### config.mk
export PLATFORM = ihp-sg13g2
export DESIGN_NAME = hazard_controller_flat
export DESIGN_NICKNAME = d
export VERILOG_FILES = /design/src/rtl/pipeline_pkg.sv /design/src/rtl/hazard_controller_if.sv /design/src/rtl/sat_counter.sv /design/src/rtl/hazard_controller.sv /design/src/flat_wrapper.sv
export SDC_FILE = /design/constraint.sdc
export NUM_CORES = 1
export LEC_CHECK = 0
export BUFFER_PORTS_ARGS = -buffer_cell sg13g2_buf_2
export CAP_MARGIN = 15
export CORE_MARGIN = 24
export CORE_UTILIZATION = 50
export CTS_CLUSTER_SIZE = 7
export DETAILED_ROUTE_END_ITERATION = 10
export PLACE_DENSITY = 0.78
export RECOVER_POWER = 25
export SYNTH_ARGS = -nofsm -noshare
export SYNTH_HDL_FRONTEND = slang
export SYNTH_SLANG_ARGS = --single-unit
### constraint.sdc
create_clock -name clk -period 1.5 [get_ports clk]
set_input_delay 0.3 -clock clk [delete_from_list [all_inputs] [get_ports clk]]
set_output_delay 0.3 -clock clk [all_outputs]
set_load 0.01 [all_outputs]
### src/rtl/pipeline_pkg.sv
// Shared pipeline types: controller states, register/NOP constants and the
// packed set of pipeline-register controls driven by the hazard controller.
package pipeline_pkg;

  typedef enum logic [1:0] {
    HC_INIT     = 2'd0,
    HC_RUN      = 2'd1,
    HC_MEM_WAIT = 2'd2,
    HC_DRAIN    = 2'd3
  } hc_state_t;

  localparam logic [4:0]  REG_ZERO  = 5'd0;
  localparam logic [31:0] NOP_INSTR = 32'h00000013;

  typedef struct packed {
    logic pc_write;
    logic if_id_write;
    logic if_id_flush;
    logic id_ex_flush;
    logic ex_mem_write;
    logic mem_wb_write;
  } ctrl_t;

  localparam ctrl_t CTRL_INIT   = '{pc_write: 1'b0, if_id_write: 1'b0, if_id_flush: 1'b1,
                                    id_ex_flush: 1'b1, ex_mem_write: 1'b1, mem_wb_write: 1'b1};
  localparam ctrl_t CTRL_FREEZE = '{pc_write: 1'b0, if_id_write: 1'b0, if_id_flush: 1'b0,
                                    id_ex_flush: 1'b0, ex_mem_write: 1'b0, mem_wb_write: 1'b0};
  localparam ctrl_t CTRL_BRANCH = '{pc_write: 1'b1, if_id_write: 1'b1, if_id_flush: 1'b1,
                                    id_ex_flush: 1'b1, ex_mem_write: 1'b1, mem_wb_write: 1'b1};
  localparam ctrl_t CTRL_BUBBLE = '{pc_write: 1'b0, if_id_write: 1'b0, if_id_flush: 1'b0,
                                    id_ex_flush: 1'b1, ex_mem_write: 1'b1, mem_wb_write: 1'b1};
  localparam ctrl_t CTRL_PASS   = '{pc_write: 1'b1, if_id_write: 1'b1, if_id_flush: 1'b0,
                                    id_ex_flush: 1'b0, ex_mem_write: 1'b1, mem_wb_write: 1'b1};

endpackage

### src/rtl/hazard_controller_if.sv
// Hazard controller bundle: ID/EX/MEM hazard sources in, pipeline register
// controls, state and performance counters out.
interface hazard_controller_if #(
  parameter int CNT_W = 16
);
  logic [4:0]       rs1_ID;
  logic [4:0]       rs2_ID;
  logic             rs1_used_ID;
  logic             rs2_used_ID;
  logic [4:0]       rd_EX;
  logic             mem_read_EX;
  logic             branch_taken_EX;
  logic             dmem_req_MEM;
  logic             dmem_ready;
  logic             pc_write;
  logic             IF_ID_write;
  logic             IF_ID_flush;
  logic             ID_EX_flush;
  logic             EX_MEM_write;
  logic             MEM_WB_write;
  logic [1:0]       state_o;
  logic [CNT_W-1:0] stall_cycles;
  logic [CNT_W-1:0] flush_events;
  logic             mem_timeout;

  modport master (
    output rs1_ID, rs2_ID, rs1_used_ID, rs2_used_ID, rd_EX, mem_read_EX,
           branch_taken_EX, dmem_req_MEM, dmem_ready,
    input  pc_write, IF_ID_write, IF_ID_flush, ID_EX_flush, EX_MEM_write,
           MEM_WB_write, state_o, stall_cycles, flush_events, mem_timeout
  );

  modport slave (
    input  rs1_ID, rs2_ID, rs1_used_ID, rs2_used_ID, rd_EX, mem_read_EX,
           branch_taken_EX, dmem_req_MEM, dmem_ready,
    output pc_write, IF_ID_write, IF_ID_flush, ID_EX_flush, EX_MEM_write,
           MEM_WB_write, state_o, stall_cycles, flush_events, mem_timeout
  );
endinterface

### src/rtl/sat_counter.sv
// Up-counter that sticks at all-ones instead of wrapping.
module sat_counter #(
  parameter int WIDTH = 16
) (
  input  logic             clk,
  input  logic             rst_n,
  input  logic             inc,
  output logic [WIDTH-1:0] count
);

  always_ff @(posedge clk or negedge rst_n) begin
    if (!rst_n) begin
      count <= '0;
    end else if (inc && (count != '1)) begin
      count <= count + WIDTH'(1);
    end
  end

endmodule

### src/rtl/hazard_controller.sv
// Pipeline sequencing: combinational advance/hold/flush decode from the current
// state and hazard inputs; state, wait counter, perf counters and timeout flag registered.
module hazard_controller
  import pipeline_pkg::*;
#(
  parameter int CNT_W       = 16,
  parameter int MEM_TIMEOUT = 64
) (
  input logic                clk,
  input logic                rst_n,
  hazard_controller_if.slave hif
);

  localparam int WAIT_W = $clog2(MEM_TIMEOUT + 1);

  hc_state_t   state;
  hc_state_t   state_nxt;
  logic [WAIT_W-1:0] wait_cnt;
  logic        timeout_q;
  ctrl_t       ctrl;
  logic        mem_stall;
  logic        load_use;
  logic        flush_evt;
  logic        timeout_hit;
  logic        stall_inc;

  assign mem_stall = hif.dmem_req_MEM && !hif.dmem_ready;
  assign load_use  = hif.mem_read_EX && (hif.rd_EX != REG_ZERO) &&
                     ((hif.rs1_used_ID && (hif.rs1_ID == hif.rd_EX)) ||
                      (hif.rs2_used_ID && (hif.rs2_ID == hif.rd_EX)));

  always_comb begin
    ctrl        = CTRL_INIT;
    state_nxt   = state;
    flush_evt   = 1'b0;
    timeout_hit = 1'b0;
    case (state)
      HC_INIT: begin
        ctrl      = CTRL_INIT;
        state_nxt = HC_RUN;
      end
      HC_RUN, HC_DRAIN: begin
        // A held MEM access masks branch/load-use; EX is frozen so they resurface later.
        if (mem_stall) begin
          ctrl = CTRL_FREEZE;
        end else if (hif.branch_taken_EX) begin
          ctrl      = CTRL_BRANCH;
          flush_evt = 1'b1;
        end else if (load_use) begin
          ctrl = CTRL_BUBBLE;
        end else begin
          ctrl = CTRL_PASS;
        end
        state_nxt = (state == HC_RUN && mem_stall) ? HC_MEM_WAIT : HC_RUN;
      end
      HC_MEM_WAIT: begin
        if (hif.dmem_ready) begin
          ctrl      = CTRL_PASS;
          state_nxt = HC_DRAIN;
        end else begin
          ctrl = CTRL_FREEZE;
          if (wait_cnt == WAIT_W'(MEM_TIMEOUT - 1)) begin
            timeout_hit = 1'b1;
            state_nxt   = HC_DRAIN;
          end
        end
      end
      default: begin
        ctrl      = CTRL_INIT;
        state_nxt = HC_INIT;
      end
    endcase
  end

  always_ff @(posedge clk or negedge rst_n) begin
    if (!rst_n) begin
      state     <= HC_INIT;
      wait_cnt  <= '0;
      timeout_q <= 1'b0;
    end else begin
      state <= state_nxt;
      if (state_nxt == HC_DRAIN) begin
        wait_cnt <= '0;
      end else if (state == HC_MEM_WAIT) begin
        wait_cnt <= wait_cnt + WAIT_W'(1);
      end
      if (timeout_hit) begin
        timeout_q <= 1'b1;
      end
    end
  end

  assign stall_inc = !ctrl.pc_write && (state != HC_INIT);

  sat_counter #(.WIDTH(CNT_W)) u_stall_cnt (
    .clk   (clk),
    .rst_n (rst_n),
    .inc   (stall_inc),
    .count (hif.stall_cycles)
  );

  sat_counter #(.WIDTH(CNT_W)) u_flush_cnt (
    .clk   (clk),
    .rst_n (rst_n),
    .inc   (flush_evt),
    .count (hif.flush_events)
  );

  assign hif.pc_write     = ctrl.pc_write;
  assign hif.IF_ID_write  = ctrl.if_id_write;
  assign hif.IF_ID_flush  = ctrl.if_id_flush;
  assign hif.ID_EX_flush  = ctrl.id_ex_flush;
  assign hif.EX_MEM_write = ctrl.ex_mem_write;
  assign hif.MEM_WB_write = ctrl.mem_wb_write;
  assign hif.state_o      = state;
  assign hif.mem_timeout  = timeout_q;

endmodule

### src/flat_wrapper.sv
// flat-port wrapper written by rule: the top's interface ports become plain ports
module hazard_controller_flat import pipeline_pkg::*;
#(
  parameter int CNT_W       = 16,
  parameter int MEM_TIMEOUT = 64
)
  (clk, rst_n, hif_rs1_ID, hif_rs2_ID, hif_rs1_used_ID, hif_rs2_used_ID, hif_rd_EX, hif_mem_read_EX, hif_branch_taken_EX, hif_dmem_req_MEM, hif_dmem_ready, hif_pc_write, hif_IF_ID_write, hif_IF_ID_flush, hif_ID_EX_flush, hif_EX_MEM_write, hif_MEM_WB_write, hif_state_o, hif_stall_cycles, hif_flush_events, hif_mem_timeout);
  hazard_controller_if #(.CNT_W(CNT_W)) hif_i ();
  input logic clk;
  input logic rst_n;
  input wire logic [$bits(hif_i.rs1_ID)-1:0] hif_rs1_ID;
  input wire logic [$bits(hif_i.rs2_ID)-1:0] hif_rs2_ID;
  input wire logic [$bits(hif_i.rs1_used_ID)-1:0] hif_rs1_used_ID;
  input wire logic [$bits(hif_i.rs2_used_ID)-1:0] hif_rs2_used_ID;
  input wire logic [$bits(hif_i.rd_EX)-1:0] hif_rd_EX;
  input wire logic [$bits(hif_i.mem_read_EX)-1:0] hif_mem_read_EX;
  input wire logic [$bits(hif_i.branch_taken_EX)-1:0] hif_branch_taken_EX;
  input wire logic [$bits(hif_i.dmem_req_MEM)-1:0] hif_dmem_req_MEM;
  input wire logic [$bits(hif_i.dmem_ready)-1:0] hif_dmem_ready;
  output wire logic [$bits(hif_i.pc_write)-1:0] hif_pc_write;
  output wire logic [$bits(hif_i.IF_ID_write)-1:0] hif_IF_ID_write;
  output wire logic [$bits(hif_i.IF_ID_flush)-1:0] hif_IF_ID_flush;
  output wire logic [$bits(hif_i.ID_EX_flush)-1:0] hif_ID_EX_flush;
  output wire logic [$bits(hif_i.EX_MEM_write)-1:0] hif_EX_MEM_write;
  output wire logic [$bits(hif_i.MEM_WB_write)-1:0] hif_MEM_WB_write;
  output wire logic [$bits(hif_i.state_o)-1:0] hif_state_o;
  output wire logic [$bits(hif_i.stall_cycles)-1:0] hif_stall_cycles;
  output wire logic [$bits(hif_i.flush_events)-1:0] hif_flush_events;
  output wire logic [$bits(hif_i.mem_timeout)-1:0] hif_mem_timeout;
  assign hif_i.rs1_ID = hif_rs1_ID;
  assign hif_i.rs2_ID = hif_rs2_ID;
  assign hif_i.rs1_used_ID = hif_rs1_used_ID;
  assign hif_i.rs2_used_ID = hif_rs2_used_ID;
  assign hif_i.rd_EX = hif_rd_EX;
  assign hif_i.mem_read_EX = hif_mem_read_EX;
  assign hif_i.branch_taken_EX = hif_branch_taken_EX;
  assign hif_i.dmem_req_MEM = hif_dmem_req_MEM;
  assign hif_i.dmem_ready = hif_dmem_ready;
  assign hif_pc_write = hif_i.pc_write;
  assign hif_IF_ID_write = hif_i.IF_ID_write;
  assign hif_IF_ID_flush = hif_i.IF_ID_flush;
  assign hif_ID_EX_flush = hif_i.ID_EX_flush;
  assign hif_EX_MEM_write = hif_i.EX_MEM_write;
  assign hif_MEM_WB_write = hif_i.MEM_WB_write;
  assign hif_state_o = hif_i.state_o;
  assign hif_stall_cycles = hif_i.stall_cycles;
  assign hif_flush_events = hif_i.flush_events;
  assign hif_mem_timeout = hif_i.mem_timeout;
  hazard_controller #(.CNT_W(CNT_W), .MEM_TIMEOUT(MEM_TIMEOUT)) u_core (.clk(clk), .rst_n(rst_n), .hif(hif_i));
endmodule
==> results of run 1 <==
stage by stage:
stage	setup WS, ps	cells	utilization, %	power, mW
floorplan	171	209	-	2.27
global placement	-33.4	283	61.8	2.54
detailed placement	-85.8	283	61.8	2.56
CTS	19.6	298	64.2	3.05
global route	-33.5	299	64.5	3.17
finish	23.1	299	64.5	3.01
kinds of logic after synthesis:
group / after synthesis
DFF: 42
AOI/OAI and AO/OA: 17
xor gates and xnor gates: 42
buffers and inverters: 11
and+or+nand+nor: 96
muxes: 1
flip-flops by register name, indices dropped and copies added (netlist names):
| name | cells |
|---|---|
| u_core.hif.state_o | 2 |
| u_core.wait_cnt | 7 |
| u_core.u_stall_cnt.count | 16 |
| u_core.u_flush_cnt.count | 16 |
| u_core.hif.mem_timeout | 1 |
worst max-delay path, cell delays in order:
cell     delay (ps)
buf_2            80
xor2_1          120
nor4_2          200
a22oi_1         180
nor3_2          100
o21ai_1         100
buf_2           100
placed cells by master, fill, tap and decap left out, types with 4 or more instances in the layout:
cell type / netlist / layout
nor2_1: 7 / 7
o21ai_1: 6 / 6
buf_1: 2 / 16
nand2b_1: 4 / 4
and2_1: 12 / 12
inv_1: 7 / 13
nand3_1: 12 / 12
buf_2: 0 / 62
xor2_1: 19 / 19
a21oi_1: 5 / 5
buf_4: 0 / 9
dfrbpq_1: 42 / 42
nand4_1: 8 / 8
and3_1: 5 / 5
nor2b_1: 4 / 4
nand2_1: 21 / 21
nor3_1: 6 / 5
xnor2_1: 23 / 23
and4_1: 5 / 5
cell usage after synthesis:
cell type and instances:
mux2_1 1, a221oi_1 2, nor2b_1 4, or2_2 1
a22oi_1 1, nand3_1 12, or2_1 1, nand4_1 8
a21o_1 3, dfrbpq_1 42, nor4_1 4, nor2b_2 3
xor2_1 19, nand2b_2 1, buf_8 2, o21ai_1 6
nor2_1 7, and2_1 12, and3_1 5, inv_1 7
a21oi_1 5, or4_1 1, nand2_1 21, nand2b_1 4
and4_2 1, buf_1 2, xnor2_1 23, and4_1 5
nor3_1 6
how the worst max path moves through the flow:
| stage | from | end | slack [ps] | cells past startpoint |
|---|---|---|---|---|
| global route | hif_rd_EX[3] | hif_ID_EX_flush | -30 | 7 |
| finish | hif_rd_EX[3] | hif_pc_write | 20 | 7 |
| CTS | hif_rd_EX[4] | hif_pc_write | 20 | 7 |
| global placement | hif_rd_EX[1] | hif_IF_ID_write | -30 | 7 |
| detailed placement | hif_rd_EX[4] | u_core.u_stall_cnt.count[3]$_DFFE_PN0P_ | -90 | 8 |
| floorplan | hif_rd_EX[4] | hif_pc_write | 170 | 6 |
timing repair:
item,4_1_cts,5_1_grt
hold buffers,0,0
pin swaps,0,2
hold endpoints to repair,0,0
resized for setup,1,2
setup buffers,0,1
setup endpoints to repair,3,3
report_power, final:
part | total [mW] | internal, mW | switching [mW]
Sequential | 1.93 | 1.79 | 0.142
Combinational | 0.604 | 0.311 | 0.293
Clock | 0.476 | 0.232 | 0.244
Total | 3.01 | 2.33 | 0.679
layout make-up:
| type | count | area (um2) | share of cell area (%) |
|---|---|---|---|
| flip-flops and latches | 42 | 2060 | 43.6 |
| multi-input cells | 156 | 1750 | 37.2 |
| repair buffers | 79 | 702 | 14.9 |
| clock buffers | 9 | 131 | 2.77 |
| inverters | 7 | 38.1 | 0.808 |
| clock inverters | 6 | 32.7 | 0.693 |
per-layer routing:
| layer | track usage [%] | part of all wire (%) | wire [um] | vias to the layer above |
|---|---|---|---|---|
| Metal5 | 0 | 0 | 0 | - |
| Metal1 | - | - | - | 921 |
| Metal4 | 0 | 1.2 | 91 | 0 |
| Metal3 | 9.39 | 42 | 3140 | 18 |
| Metal2 | 14.7 | 57 | 4270 | 727 |
==> metrics.txt, run 1 <==
# TYPE chip_impl_metric gauge
chip_impl_metric{name="initial_core_util",unit="%"} 53.1
chip_impl_metric{name="synth_cell_types",unit=""} 29
chip_impl_metric{name="arrival",unit="ps"} 1180
chip_impl_metric{name="grt_pass1_vias",unit=""} 1778
chip_impl_metric{name="post_synth_and_or_nand_nor_area_fraction",unit="%"} 23.7
chip_impl_info{name="ctsRootBufferMaster",value="buf_4"} 1
chip_impl_metric{name="placed_area",unit="um2"} 4520
chip_impl_metric{name="ff2ff_path_depth",unit=""} 7
chip_impl_metric{name="grt.overflow.total",unit=""} 0
chip_impl_metric{name="synthXorXnorAreaFrac",unit="%"} 15.7
chip_impl_metric{name="final_design_area_no_fill",unit="um2"} 4710
chip_impl_metric{name="route.antenna.remaining_nets",unit=""} 0
chip_impl_metric{name="fillCellCount",unit=""} 383
chip_impl_metric{name="slew_headroom",unit="%"} 89.9
chip_impl_metric{name="cts-buffers-inserted",unit=""} 9
chip_impl_metric{name="synth-warning-count",unit=""} 1
chip_impl_metric{name="layout_worst_path_cycle_share",unit="%"} 98.5
chip_impl_metric{name="postSynthAreaPerCell",unit="um2"} 18.6
chip_impl_metric{name="maximum_capacitance_violations",unit=""} 0
chip_impl_metric{name="setup_viol",unit=""} 0
chip_impl_metric{name="fin_tns_setup",unit="ps"} 0
chip_impl_metric{name="totalWireLength",unit="mm"} 7.50
chip_impl_metric{name="postSynthRegisterBits",unit=""} 42
chip_impl_metric{name="synth_compound_area_share",unit="%"} 4.58
chip_impl_metric{name="fin_worst_skew",unit="ps"} 5.33
chip_impl_metric{name="clock_path_buffers",unit=""} 2
chip_impl_metric{name="worstSkewPairLatency",unit="ps"} 220
chip_impl_metric{name="total_leakage_power",unit="nW"} 185
chip_impl_info{name="worstReg2RegEnd",value="u_core.u_stall_cnt.count[3]$_DFFE_PN0P_"} 1
chip_impl_metric{name="die_ht",unit="um"} 136
chip_impl_metric{name="vias",unit=""} 1666
chip_impl_metric{name="synth.area.mux_share",unit="%"} 0.468
chip_impl_metric{name="max_fanout_violation_count",unit=""} 0
chip_impl_metric{name="finalMaxSlewViolations",unit=""} 0
chip_impl_metric{name="cts_sinks",unit=""} 42
chip_impl_metric{name="final_hpwl_dp",unit="mm"} 6.07
chip_impl_metric{name="detail_route.first_pass.iterations",unit=""} 4
chip_impl_info{name="synth_comb_area_leader",value="simple AND/OR/NAND/NOR gates"} 1
chip_impl_metric{name="max_freq",unit="MHz"} 677
chip_impl_info{name="synth_area_leader_cell",value="dfrbpq_1"} 1
chip_impl_metric{name="layout-area-overhead-vs-synth",unit="%"} 21.5
chip_impl_info{name="status",value="finished, final reports clean"} 1
chip_impl_metric{name="design.final.nets",unit=""} 318
chip_impl_metric{name="hold_ws",unit="ps"} 281
chip_impl_metric{name="cts.reportedPaths.clkPinSlew",unit="ps"} 40
chip_impl_metric{name="place.gp.congestion",unit=""} 0.500
chip_impl_metric{name="grt_antenna_before_repair",unit=""} 0
chip_impl_metric{name="insertedDiodeCount",unit=""} 0
chip_impl_metric{name="worstMarginPinSlew",unit="ps"} 254
chip_impl_metric{name="wl_per_cell",unit="um"} 25.1
chip_impl_metric{name="track_usage",unit="%"} 5.88
chip_impl_metric{name="regToRegSetupSlack",unit="ps"} 150
chip_impl_metric{name="i_o_pin_total",unit=""} 64
chip_impl_metric{name="grt_max_degree",unit=""} 9
chip_impl_metric{name="io_buffers",unit=""} 63
chip_impl_metric{name="synthCells",unit=""} 209
chip_impl_info{name="setup_repair_after_global_routing_missed_its_margin",value="true"} 1
chip_impl_info{name="critical_path_class",value="input pin to primary output"} 1
chip_impl_info{name="endpoint_of_the_worst_hold_path",value="u_core.wait_cnt[6]$_DFFE_PN0P_"} 1
chip_impl_info{name="worst_setup_path_end_kind",value="primary output"} 1
chip_impl_metric{name="core_area",unit="um2"} 7300
chip_impl_info{name="hold_path.startpoint",value="u_core.wait_cnt[6]$_DFFE_PN0P_"} 1
chip_impl_metric{name="post-route-drc-count",unit=""} 0
chip_impl_info{name="r2r-start",value="u_core.hif.state_o[0]$_DFF_PN0_"} 1
chip_impl_info{name="leading_cell_types_by_total_area_after_synthesis",value="dfrbpq_1 53%, xnor2_1 8.6%, xor2_1 7.1%"} 1
chip_impl_metric{name="drive_above_1_share",unit="%"} 27.1
chip_impl_metric{name="worstPathMaxFanout",unit=""} 3
chip_impl_info{name="worst_setup_path_start_kind",value="input pin"} 1
chip_impl_metric{name="detail_route.iter0.violations",unit=""} 95
chip_impl_metric{name="placement_rows",unit=""} 22
chip_impl_metric{name="cts_max_level",unit=""} 3
chip_impl_metric{name="min_period",unit="ps"} 1480
chip_impl_metric{name="final-hold-violation-count",unit=""} 0
chip_impl_metric{name="worstHoldPathCells",unit=""} 2
chip_impl_info{name="cts_tree",value="done"} 1
chip_impl_metric{name="wp_data_required",unit="ps"} 1200
chip_impl_metric{name="die_area",unit="um2"} 18500
chip_impl_metric{name="synth_top_area_share",unit="%"} 53.0
chip_impl_metric{name="fp.dieW",unit="um"} 136
chip_impl_metric{name="post_synth_instance_area",unit="um2"} 3880
chip_impl_metric{name="avgViaCountPerCell",unit=""} 5.57
chip_impl_metric{name="grt_first_pass_wirelength",unit="mm"} 11.7
chip_impl_metric{name="power_per_cell_area",unit="nW/um2"} 639
chip_impl_info{name="hold_class",value="register to register"} 1
chip_impl_metric{name="synth_sequential_area_ratio",unit="%"} 53.0
chip_impl_metric{name="postSynthNetCount",unit=""} 232
chip_impl_metric{name="worst_supply_voltage_drop_on_vdd",unit="uV"} 3210
chip_impl_metric{name="num_tap_cells",unit=""} 0
No activity file was read; power rests on OpenSTA's default activity.
==> run 2, diff against run 1 <==
CORE_ASPECT_RATIO = 0.7   (was default)
==> run 2 against run 1 <==
Compared with the run above:
- wire length down 4.2%
- combinational power down 4.3%
- total power down 0.69%
- first-iteration DRC count down 49%
- critical path type unchanged
- worst setup slack better by 76 ps
- via count about the same
- clock skew down 2.1 ps
- largest cell class unchanged
- critical endpoint is now hif_IF_ID_write
- cell count down 0.67%
- clock power about the same
- core utilization up 1.1 points
- sequential power about the same
==> metrics.txt, run 2 (synthesized netlist as in run 1, its figures left out) <==
# TYPE chip_impl_metric gauge
chip_impl_info{name="status",value="finished, final reports clean"} 1
chip_impl_metric{name="layout_worst_path_cycle_share",unit="%"} 93.4
chip_impl_metric{name="placement_rows",unit=""} 18
chip_impl_metric{name="vias",unit=""} 1667
chip_impl_info{name="layout.cells.most_common",value="buf_2"} 1
chip_impl_metric{name="cts.reportedPaths.clkPinSlew",unit="ps"} 40
chip_impl_info{name="ctsRootBufferMaster",value="buf_4"} 1
chip_impl_info{name="worstPathCellList",value="buf_2 -> xor2_1 -> nor4_2 -> a22oi_1 -> nor3_1 -> o21ai_1 -> buf_2"} 1
chip_impl_metric{name="max_fanout_violation_count",unit=""} 0
chip_impl_metric{name="power_frac_comb",unit="%"} 19.3
chip_impl_metric{name="power.total",unit="mW"} 2.99
chip_impl_metric{name="io_buffers",unit=""} 63
chip_impl_metric{name="final_hpwl_dp",unit="mm"} 5.95
chip_impl_metric{name="fin_tns_setup",unit="ps"} 0
chip_impl_metric{name="total_leakage_power",unit="nW"} 177
chip_impl_metric{name="cts_sinks",unit=""} 42
chip_impl_metric{name="clock_path_buffers",unit=""} 2
chip_impl_info{name="critPathSlowestCell",value="nor4_2"} 1
chip_impl_metric{name="initial_core_util",unit="%"} 54.3
chip_impl_metric{name="grt_antenna_before_repair",unit=""} 0
chip_impl_info{name="worst_path_dominant_cell_family",value="simple AND/OR/NAND/NOR gates"} 1
chip_impl_metric{name="grt_first_pass_wirelength",unit="mm"} 11.6
chip_impl_metric{name="cts_max_level",unit=""} 3
chip_impl_metric{name="worstMarginPinSlew",unit="ps"} 308
chip_impl_metric{name="power.share.switching",unit="%"} 22.2
chip_impl_metric{name="cts-buffers-inserted",unit=""} 9
chip_impl_metric{name="grt_pass1_vias",unit=""} 1816
chip_impl_info{name="setup_repair_after_global_routing_missed_its_margin",value="false"} 1
chip_impl_metric{name="i_o_pin_total",unit=""} 64
chip_impl_metric{name="fillCellCount",unit=""} 373
chip_impl_metric{name="worstSkewPairLatency",unit="ps"} 220
chip_impl_metric{name="wl_per_cell",unit="um"} 24.2
chip_impl_metric{name="place.gp.congestion",unit=""} 0.572
chip_impl_metric{name="drive_above_1_share",unit="%"} 26.9
chip_impl_metric{name="fp.dieW",unit="um"} 153
chip_impl_metric{name="critPathBufInv",unit=""} 2
chip_impl_metric{name="maximum_capacitance_violations",unit=""} 0
chip_impl_info{name="worst_setup_path_start_kind",value="input pin"} 1
chip_impl_metric{name="slew_headroom",unit="%"} 87.7
chip_impl_info{name="final_cell_mix",value="62 x buf_2, 42 x dfrbpq_1, 23 x xnor2_1"} 1
chip_impl_metric{name="worstPathMaxFanout",unit=""} 3
chip_impl_metric{name="grt.overflow.total",unit=""} 0
chip_impl_metric{name="power_per_cell_area",unit="nW/um2"} 638
chip_impl_info{name="cts_tree",value="done"} 1
chip_impl_metric{name="final-hold-violation-count",unit=""} 0
chip_impl_metric{name="num_tap_cells",unit=""} 0
chip_impl_metric{name="route.antenna.remaining_nets",unit=""} 0
chip_impl_metric{name="route.metal4.wl",unit="um"} 36
chip_impl_info{name="hold_class",value="register to register"} 1
chip_impl_metric{name="min_period",unit="ps"} 1400
chip_impl_metric{name="internal_power",unit="mW"} 2.33
chip_impl_info{name="critPathMostFrequentCell",value="buf_2"} 1
chip_impl_info{name="reg.largest.list",value="u_core.u_flush_cnt.count: 16 flops, u_core.u_stall_cnt.count: 16 flops, u_core.wait_cnt: 7 flops"} 1
chip_impl_metric{name="detail_route.first_pass.iterations",unit=""} 4
chip_impl_metric{name="post-route-drc-count",unit=""} 0
chip_impl_metric{name="core_area",unit="um2"} 7150
chip_impl_metric{name="grt_max_degree",unit=""} 9
chip_impl_metric{name="avgViaCountPerCell",unit=""} 5.61
chip_impl_metric{name="drt-metal2-wl",unit="mm"} 3.68
chip_impl_metric{name="die_ht",unit="um"} 122
chip_impl_metric{name="critical-path-max-stage-delay",unit="ps"} 170
chip_impl_metric{name="power_frac_seq",unit="%"} 64.8
chip_impl_metric{name="layout-area-overhead-vs-synth",unit="%"} 20.9
chip_impl_metric{name="setup_viol",unit=""} 0
chip_impl_metric{name="totalWireLength",unit="mm"} 7.19
chip_impl_metric{name="p_sw",unit="mW"} 0.664
chip_impl_metric{name="worst_supply_voltage_drop_on_vdd",unit="uV"} 6450
chip_impl_metric{name="finalMaxSlewViolations",unit=""} 0
chip_impl_metric{name="metal3_wirelength",unit="mm"} 3.47
chip_impl_metric{name="detail_route.iter0.violations",unit=""} 48
chip_impl_metric{name="fin_worst_skew",unit="ps"} 3.23
chip_impl_metric{name="cts_hold_buf",unit=""} 0
chip_impl_metric{name="arrival",unit="ps"} 1100
chip_impl_metric{name="track_usage",unit="%"} 5.60
chip_impl_metric{name="wp_data_required",unit="ps"} 1200
chip_impl_info{name="critical_path_class",value="input pin to primary output"} 1
chip_impl_metric{name="design.final.nets",unit=""} 316
chip_impl_metric{name="max_freq",unit="MHz"} 714
chip_impl_metric{name="clockPowerShare",unit="%"} 15.9
chip_impl_info{name="worst_setup_path_end_kind",value="primary output"} 1
chip_impl_metric{name="die_area",unit="um2"} 18700
chip_impl_metric{name="insertedDiodeCount",unit=""} 0
run 2: changes by cell type in the layout (fill, tap and decap cells not counted), sizes merged:
cell,delta
buf,-2
run 2: area by class of cell:
cell class,count,area (um2),share of cell area [%]
Clock buffer,9,131,2.78
Inverter,7,38.1,0.812
Timing Repair Buffer,77,688,14.7
Multi-Input combinational cell,156,1750,37.2
Sequential cell,42,2060,43.9
Clock inverter,6,32.7,0.696
run 2: worst paths after layout:
path	startpoint	end	slack, ps	depth (start not counted)
hold reg to reg	u_core.wait_cnt[6]$_DFFE_PN0P_	u_core.wait_cnt[6]$_DFFE_PN0P_	270	2
setup reg to reg	u_core.hif.state_o[1]$_DFF_PN0_	u_core.u_stall_cnt.count[3]$_DFFE_PN0P_	180	7
hold / removal	u_core.wait_cnt[6]$_DFFE_PN0P_	u_core.wait_cnt[6]$_DFFE_PN0P_	270	2
max in group asynchronous	rst_n	u_core.u_flush_cnt.count[11]$_DFFE_PN0P_	600	3
min in group asynchronous	rst_n	u_core.u_stall_cnt.count[4]$_DFFE_PN0P_	380	1
setup / recovery	hif_rd_EX[4]	hif_IF_ID_write	100	7
run 2: timing repair:
action / CTS / global route
endpoints found under the setup margin: 0 / 3
hold endpoints to repair: 0 / 0
resized for setup: 0 / 2
setup buffers: 0 / 0
run 2: power groups by stage:
stage	sequential, mW	combinational, mW	clock [mW]
2_1_floorplan	1.96	0.318	0
3_3_place_gp	1.95	0.588	0
3_5_place_dp	1.96	0.593	0
4_1_cts	1.94	0.597	0.490
5_1_grt	1.97	0.653	0.531
6_report	1.94	0.578	0.475
run 2: layer usage:
layer	share of wire, %	vias to the layer above	track usage [%]
Metal4	0.50	0	0
Metal1	-	923	-
Metal2	51	728	13.5
Metal3	48	16	9.45
Metal5	0	-	0
run 2: worst register-to-register path, stage delays in order (launching register included):
cell,delay (ps)
dfrbpq_1,220
nor2b_2,180
nand2b_1,110
a221oi_1,140
nor2b_2,180
buf_8,110
and4_1,160
xor2_1,90
run 2: stage by stage:
step / instance area, um2 / hold WS (ps) / cells / setup slack, ps / utilization [%]
2_1_floorplan: 3880 / 247 / 209 / 171 / -
3_3_place_gp: 4530 / 257 / 282 / 52.4 / 63.3
3_5_place_dp: 4530 / 262 / 282 / 48.7 / 63.3
4_1_cts: 4690 / 275 / 297 / 43.0 / 65.6
5_1_grt: 4690 / 312 / 297 / 1.99 / 65.6
6_report: 4690 / 272 / 297 / 99.4 / 65.6
